==> src/rtl/program_sequencer.sv <==
// Program-address sequencer: increment, skip, jump, call/return with a circular
// return-address stack that keeps the newest STACK_DEPTH entries, plus sticky stack-error flags.
module program_sequencer #(
  parameter int ADDR_WIDTH  = 8,
  parameter int STACK_DEPTH = 4,
  parameter int RESET_ADDR  = 0
) (
  input  logic                             clk,
  input  logic                             reset,
  input  logic                             advance,
  input  logic                             jump,
  input  logic                             call,
  input  logic                             ret,
  input  logic                             skip,
  input  logic [ADDR_WIDTH-1:0]            target,
  output logic [ADDR_WIDTH-1:0]            pc,
  output logic [$clog2(STACK_DEPTH+1)-1:0] depth,
  output logic                             overflow,
  output logic                             underflow
);

  localparam int DW = $clog2(STACK_DEPTH + 1);
  localparam int PW = (STACK_DEPTH > 1) ? $clog2(STACK_DEPTH) : 1;

  logic [ADDR_WIDTH-1:0] stack_r [STACK_DEPTH];
  logic [PW-1:0]         wr_ptr_r;

  logic [ADDR_WIDTH-1:0] pc_s;
  logic [DW-1:0]         depth_s;
  logic                  overflow_s;
  logic                  underflow_s;
  logic                  push_s;
  logic                  pop_s;
  logic [ADDR_WIDTH-1:0] pc_inc_s;
  logic [PW-1:0]         top_ptr_s;

  // wr_ptr_r names the next slot to write; it wraps explicitly so any depth works.
  function automatic logic [PW-1:0] ptr_inc(input logic [PW-1:0] p);
    return (p == PW'(STACK_DEPTH - 1)) ? PW'(0) : p + PW'(1);
  endfunction

  function automatic logic [PW-1:0] ptr_dec(input logic [PW-1:0] p);
    return (p == PW'(0)) ? PW'(STACK_DEPTH - 1) : p - PW'(1);
  endfunction

  assign pc_inc_s  = pc + ADDR_WIDTH'(1);
  assign top_ptr_s = ptr_dec(wr_ptr_r);

  // Next-state selection with fixed priority ret > call > jump > skip > increment.
  always_comb begin
    pc_s        = pc;
    depth_s     = depth;
    overflow_s  = overflow;
    underflow_s = underflow;
    push_s      = 1'b0;
    pop_s       = 1'b0;
    if (advance) begin
      if (ret) begin
        if (depth != DW'(0)) begin
          pop_s   = 1'b1;
          pc_s    = stack_r[top_ptr_s];
          depth_s = depth - DW'(1);
        end else begin
          pc_s        = pc_inc_s;
          underflow_s = 1'b1;
        end
      end else if (call) begin
        push_s = 1'b1;
        pc_s   = target;
        // A full stack overwrites its oldest entry, which is the slot wr_ptr_r points at.
        if (depth == DW'(STACK_DEPTH)) begin
          overflow_s = 1'b1;
        end else begin
          depth_s = depth + DW'(1);
        end
      end else if (jump) begin
        pc_s = target;
      end else if (skip) begin
        pc_s = pc + ADDR_WIDTH'(2);
      end else begin
        pc_s = pc_inc_s;
      end
    end else begin
      pc_s = pc;
    end
  end

  // State registers; synchronous reset clears everything except stack contents.
  always_ff @(posedge clk) begin
    if (reset) begin
      pc        <= ADDR_WIDTH'(RESET_ADDR);
      depth     <= DW'(0);
      overflow  <= 1'b0;
      underflow <= 1'b0;
      wr_ptr_r  <= PW'(0);
    end else begin
      pc        <= pc_s;
      depth     <= depth_s;
      overflow  <= overflow_s;
      underflow <= underflow_s;
      if (push_s) begin
        stack_r[wr_ptr_r] <= pc_inc_s;
        wr_ptr_r          <= ptr_inc(wr_ptr_r);
      end else if (pop_s) begin
        wr_ptr_r <= top_ptr_s;
      end else begin
        wr_ptr_r <= wr_ptr_r;
      end
    end
  end

endmodule

==> config.mk <==
export PLATFORM = ihp-sg13g2
export DESIGN_NAME = program_sequencer
export DESIGN_NICKNAME = d
export VERILOG_FILES = /design/src/rtl/program_sequencer.sv
export SDC_FILE = /design/constraint.sdc
export NUM_CORES = 1
export LEC_CHECK = 0
export BUFFER_PORTS_ARGS = -buffer_cell sg13g2_buf_2
export CAP_MARGIN = 10
export CELL_PAD_IN_SITES_DETAIL_PLACEMENT = 0
export CELL_PAD_IN_SITES_GLOBAL_PLACEMENT = 2
export CORE_AREA = 18 18 129 132
export CTS_BUF_LIST = sg13g2_buf_2 sg13g2_buf_4 sg13g2_buf_8
export DETAILED_ROUTE_END_ITERATION = 7
export DIE_AREA = 0 0 147 150
export GPL_ROUTABILITY_DRIVEN = 0
export PLACE_DENSITY = 0.89
export SYNTH_ARGS = -nofsm -noshare
export SYNTH_HDL_FRONTEND = slang
export SYNTH_SLANG_ARGS = --single-unit
export TNS_END_PERCENT = 30
==> constraint.sdc <==
create_clock -name clk -period 2.4 [get_ports clk]
set_input_delay 0.24 -clock clk [delete_from_list [all_inputs] [get_ports clk]]
set_output_delay 0.24 -clock clk [all_outputs]
set_load 0.01 [all_outputs]
==> reports/metrics.cfg, run 1 <==
[status]
outcome = finished clean

[clocking]
tritoncts = done
cts_buffers = 9
root_buffer = buf_4
numClockSinks = 47
post-cts-setup-buffer-count = 0
path_clk_slew_ns = 0.05
insertion_delay_ns = 0.23
cts_resized = 0
cts_max_path_buffers = 2
htreeDepth = 3
holdBufCountCts = 0

[placement]
place.port_buffers = 27
dp_hpwl_mm = 6.34
placed_area_mm2 = 0.00524
placedCellCount = 342

[finish]
final_layout_size_suffix_gt1_frac = 0.116
antenna_cells = 0
syn2layout_area_growth_pct = 12.6
final_area_mm2 = 0.00538
post-route-util = 0.444
fin_cells = 352
fin_nets = 368

[routing]
drt_iter0_markers = 105
vias = 2022
ant_nets = 0
drc = 0
drt-pass1-iter-count = 4
avgRoutedWirePerCell_um = 22.6
via_per_inst = 5.74
routed_wl_mm = 7.95

[global_routing]
grt_pass1_vias = 2199
grtUsageTotal = 0.0537
overflow = 0
grt_pass1_wl_mm = 13.2
grt_start_max_net_pins = 9
antenna_found_initial = 0

[worst_setup_path]
startpoint = pc[2]$_SDFFE_PP0P_
start_kind = flip-flop
worstPathArrival_ns = 1.48
required_ns = 2.51
crit_fanout = 8
critPathCaptureType = flip-flop
r2r_start = pc[2]$_SDFFE_PP0P_
crit_type = flip-flop to flip-flop

[timing]
drv_slew = 0
slew_headroom = 0.858
finalCritPeriodShare = 0.569
setup_tns_ns = 0
clock_skew_ns = 0.00680
rsz0062_at_grt = false
drv_fanout = 0
fin_crit_ns = 1.37
timing_hold_violations_final = 0
clock.fmax_mhz = 732
setup_viol = 0
tightest_slew_ns = 0.356

[floorplan]
die-height_um = 150
tap_cells = 0
start_util = 0.395
die-area_mm2 = 0.0221
row_count = 29
die_w_um = 147
core_mm2 = 0.0121
io_pins = 28

[worst_hold_path]
worstHoldStart = reset
hold_class = input port to flip-flop

[power]
p_switching_w = 0.000365
ir_worst_vdd_uv = 2000
switching_share = 0.193
intPower_w = 0.00153
p_leak_nw = 441
clock_power_share = 0.164
power_frac_comb = 0.136
finalPower_w = 0.00189
pwr_density_cell_mw_per_mm2 = 352
p_seq_frac = 0.700

[job]
maxCapViolCount = 0

[synthesis]
synth.cell_area_mm2 = 0.00478
synth_warnings = 1
ys_seq_area_frac = 0.482
synthCells = 266
synthDistinctLibCells = 30
syn_avg_cell_area_um2 = 18.0
ys_ff_latch = 47

-- layout make-up --
cell class | instances | area (µm²)
Clock buffer | 9 | 131
Clock inverter | 1 | 5.44
Fill cell | 737 | 6730
Inverter | 9 | 49.0
Multi-Input combinational cell | 194 | 2170
Sequential cell | 47 | 2300
Tie cell | 47 | 341
Timing Repair Buffer | 45 | 376
-- cells in the mapped netlist, drive strengths merged --
master | instances | area, µm²
xor2 | 6 | 87.1
nand3b | 2 | 25.4
nand2b | 3 | 27.2
mux2 | 5 | 90.7
inv | 9 | 49.0
nand4 | 1 | 10.9
nor2 | 43 | 316
buf | 15 | 245
mux4 | 8 | 305
nor2b | 2 | 18.1
a21o | 5 | 63.5
or3 | 1 | 12.7
and2 | 6 | 54.4
nand3 | 6 | 54.4
dfrbpq | 47 | 2300
a21oi | 38 | 345
a221oi | 9 | 131
nor3 | 9 | 88.9
nand2 | 7 | 50.8
nor4 | 4 | 65.3
xnor2 | 13 | 189
o21ai | 22 | 200
or2 | 4 | 38.1
tiehi | 1 | 7.26
-- cell usage in the layout, fill, tap and decap left out, types with 9 or more instances in the layout --
cell      instances
nor2_1           42
xnor2_1          13
inv_1            10
o21ai_1          22
a21oi_1          38
dfrbpq_1         47
buf_2            27
tiehi            47
buf_4             9
buf_1            18
a221oi_1          9
-- path summary, 6_finish.rpt --
kind,end,slack (ns),depth (start not counted)
min,depth[0]$_SDFFE_PP0P_,0.20,2
min reg2reg,underflow$_SDFFE_PP0P_,0.30,2
max reg2reg,pc[7]$_SDFFE_PP0P_,1.03,5
max,pc[7]$_SDFFE_PP0P_,1.03,5
-- per-stage QoR --
stage | hold WS (ns) | setup slack (ns)
finish | 0.199 | 1.03
global placement | 0.279 | 0.981
detailed placement | 0.284 | 0.958
global route | 0.194 | 0.856
floorplan | 0.281 | 1.27
CTS | 0.190 | 1.01
-- worst max-delay path: stages, from the launching register on --
cell and delay, ns:
dfrbpq_1 0.29, nand4_1 0.31, nor3_1 0.25, xor2_1 0.12, a221oi_1 0.19, a21oi_1 0.09
-- flip-flops by register name, indices dropped and copies added (netlist names) --
register   flops
stack_r       32
pc             8
depth          3
wr_ptr_r       2
overflow       1
underflow      1
-- power by group through the flow --
stage	logic (W)	registers, W	clock network (W)
after detailed placement	0.000257	0.00134	0
after CTS	0.000259	0.00133	0.000322
after global routing	0.000293	0.00134	0.000353
after global placement	0.000253	0.00134	0
after floorplan	0.000201	0.00132	0
final	0.000257	0.00132	0.000311
-- routing by layer --
metal | global-route usage | wire length (µm) | share of wire
Metal4 | 0 | 219 | 0.028
Metal2 | 0.133 | 3980 | 0.50
Metal3 | 0.0876 | 3760 | 0.47
Metal5 | 0 | 0 | 0
-- cells by family after synthesis --
group                     count (synthesis)  synth area share
AOI/OAI and AO/OA                        74             0.155
buffers and inverters                    24            0.0616
xor gates and xnor gates                 19            0.0578
muxes                                    13            0.0828
DFF                                      47             0.482
and+or+nand+nor                          88             0.160
other                                     1           0.00152
Power figures use the tool's default switching activity.
==> run 2, diff against run 1 <==
ABC_AREA = 1   (was not set)
CORE_AREA = 18 18 130 133   (was 18 18 129 132)
DIE_AREA = 0 0 148 151   (was 0 0 147 150)
PLACE_DENSITY = 0.92   (was 0.89)
clock period = 1.3 ns   (was 2.4 ns; I/O delays follow)
==> reports/metrics.cfg, run 2 <==
[clocking]
cts_buffers = 9
root_buffer = buf_4
insertion_delay_ns = 0.23
htreeDepth = 3
tritoncts = done
path_clk_slew_ns = 0.05
cts_max_path_buffers = 2
numClockSinks = 47

[routing]
via_per_inst = 5.58
avgRoutedWirePerCell_um = 21.8
ant_nets = 0
drt-metal2-wl_mm = 4.86
dr_wl_metal3_mm = 4.12
drc = 0
vias = 2326
drt_iter0_markers = 89
routed_wl_mm = 9.09
drt-pass1-iter-count = 4
wl_metal4_um = 112

[worst_setup_path]
reg2reg_slack_ns = 0.16
crit_type = flip-flop to flip-flop
slowest_delay_ns = 0.27
critPathCaptureType = flip-flop
crit_end = pc[4]$_SDFFE_PP0P_
crit_fanout = 7
startpoint = pc[0]$_SDFFE_PP0P_
required_ns = 1.41
r2r-end = pc[4]$_SDFFE_PP0P_
start_kind = flip-flop
r2r_start = pc[0]$_SDFFE_PP0P_
worst_path_max_delay_cell = dfrbpq_1
ff2ff_path_depth = 8
worstPathArrival_ns = 1.25
crit_chain = nor2_1 -> inv_2 -> nand2_1 -> nor2_1 -> xnor2_1 -> a21oi_1 -> nor3_1 -> a21oi_1

[synthesis]
synth_warnings = 1
synth.cell_area_mm2 = 0.00488
ys_seq_area_frac = 0.472
ys_ff_latch = 47
synth-main-ff-cell = dfrbpq_1
synth_top_area_cell = dfrbpq_1
synthTopCellsByArea = dfrbpq_1 (47%), a21oi_1 (8.9%), nand2_1 (5.4%)
syn_avg_cell_area_um2 = 15.5
synthCells = 316
synthDistinctLibCells = 31
synth_common_cells = a21oi_1 (48), dfrbpq_1 (47), nand2_1 (36), nor2_1 (33), inv_1 (29)
synth.most_common_cell = a21oi_1
synth_top_area_frac = 0.472

[finish]
final_common_cell = a21oi_1
syn2layout_area_growth_pct = 15.5
antenna_cells = 0
largestRegisters = stack_r (32), pc (8), depth (3)
largest_register_ffs = 32
post-route-util = 0.446
regMostFlops = stack_r
final_layout_size_suffix_gt1_frac = 0.194
fin_cells = 417
final_cell_mix = a21oi_1 (48), dfrbpq_1 (47), tiehi (47)
final_area_mm2 = 0.00564
fin_nets = 433

[placement]
place.port_buffers = 27
placed_area_mm2 = 0.00549
placedCellCount = 406
dp_hpwl_mm = 7.19

[global_routing]
grt_pass1_wl_mm = 14.6
grtUsageTotal = 0.0588
antenna_found_initial = 0
overflow = 0
grt_pass1_vias = 2355
grt_start_max_net_pins = 9

[floorplan]
io_pins = 28
row_count = 30
tap_cells = 0
die-area_mm2 = 0.0223
die-height_um = 151
core_mm2 = 0.0126
start_util = 0.387
die_w_um = 148

[power]
ir_worst_vdd_uv = 11300
p_leak_nw = 454
power_frac_comb = 0.163
p_switching_w = 0.000825
switching_share = 0.218
p_seq_frac = 0.683
intPower_w = 0.00296
clock_power_share = 0.154
pwr_density_cell_mw_per_mm2 = 671

[timing]
rsz0062_at_grt = false
clock.fmax_mhz = 877
setup_tns_ns = 0
drv_fanout = 0
drv_slew = 0
finalCritPeriodShare = 0.877
tightest_slew_ns = 0.221
fin_crit_ns = 1.14
timing_hold_violations_final = 0
setup_viol = 0
slew_headroom = 0.912
clock_skew_ns = 0.00757

[status]
outcome = finished clean

[job]
maxCapViolCount = 0

[worst_hold_path]
hold_class = input port to flip-flop

run 2: critical path, delay by kind of cell (launching register included):
kind,cells,cell delay [ns]
and+or+nand+nor,4,0.40
buffers and inverters,1,0.09
DFF,1,0.27
xor gates and xnor gates,1,0.11
AOI/OAI and AO/OA,2,0.15
run 2: logic make-up after synthesis:
| group | Yosys count | share of synthesized area |
|---|---|---|
| AND/OR/NAND/NOR | 117 | 0.204 |
| AO/OA/AOI/OAI | 94 | 0.191 |
| flip-flops | 47 | 0.472 |
| buffers and inverters | 43 | 0.0859 |
| XOR/XNOR | 8 | 0.0238 |
| multiplexers | 6 | 0.0223 |
| other | 1 | 0.00149 |
run 2: final cells by class:
type / count / area [µm²]
clock buffer: 9 / 131
clock inverter: 1 / 5.44
fill: 811 / 6990
inverter: 33 / 220
multi-input combinational: 225 / 2150
sequential: 47 / 2300
tie: 47 / 341
timing repair buffer: 55 / 484
run 2: worst min-delay path by stage:
| stage | from | end | slack (ns) | depth (start not counted) |
|---|---|---|---|---|
| finish | target[1] | pc[1]$_SDFFE_PP0P_ | 0.15 | 5 |
| global route | target[1] | pc[1]$_SDFFE_PP0P_ | 0.14 | 5 |
| CTS | target[1] | pc[1]$_SDFFE_PP0P_ | 0.14 | 5 |
| detailed placement | overflow$_SDFFE_PP0P_ | overflow$_SDFFE_PP0P_ | 0.28 | 2 |
| global placement | stack_r[3][7]$_DFFE_PP_ | stack_r[3][7]$_DFFE_PP_ | 0.29 | 2 |
| floorplan | advance | pc[4]$_SDFFE_PP0P_ | 0.28 | 2 |
run 2: repair_timing:
item | 4_1_cts | 5_1_grt
setup buffers | 0 | 1
hold buffers | 0 | 0
endpoints found under the setup margin | 0 | 2
resized for setup | 0 | 1
run 2: power by group through the flow:
stage | registers, W | logic, W | clock network [W]
global placement | 0.00261 | 0.000601 | 0
global route | 0.00262 | 0.000710 | 0.000653
detailed placement | 0.00262 | 0.000613 | 0
finish | 0.00258 | 0.000617 | 0.000582
floorplan | 0.00257 | 0.000452 | 0
CTS | 0.00259 | 0.000618 | 0.000596
run 2: per-layer routing:
metal,GRT usage,part of all wire
Metal2,0.148,0.53
Metal3,0.0939,0.45
Metal4,0,0.012
Metal5,0,0
run 2: per-stage QoR:
step           hold slack, ns  power [W]  worst slack, ns
2_1_floorplan           0.276    0.00302            0.259
3_3_place_gp            0.288    0.00321           0.0925
3_5_place_dp            0.282    0.00323           0.0885
4_1_cts                 0.140    0.00380           0.0851
5_1_grt                 0.141    0.00398           0.0415
6_report                0.154    0.00378            0.160
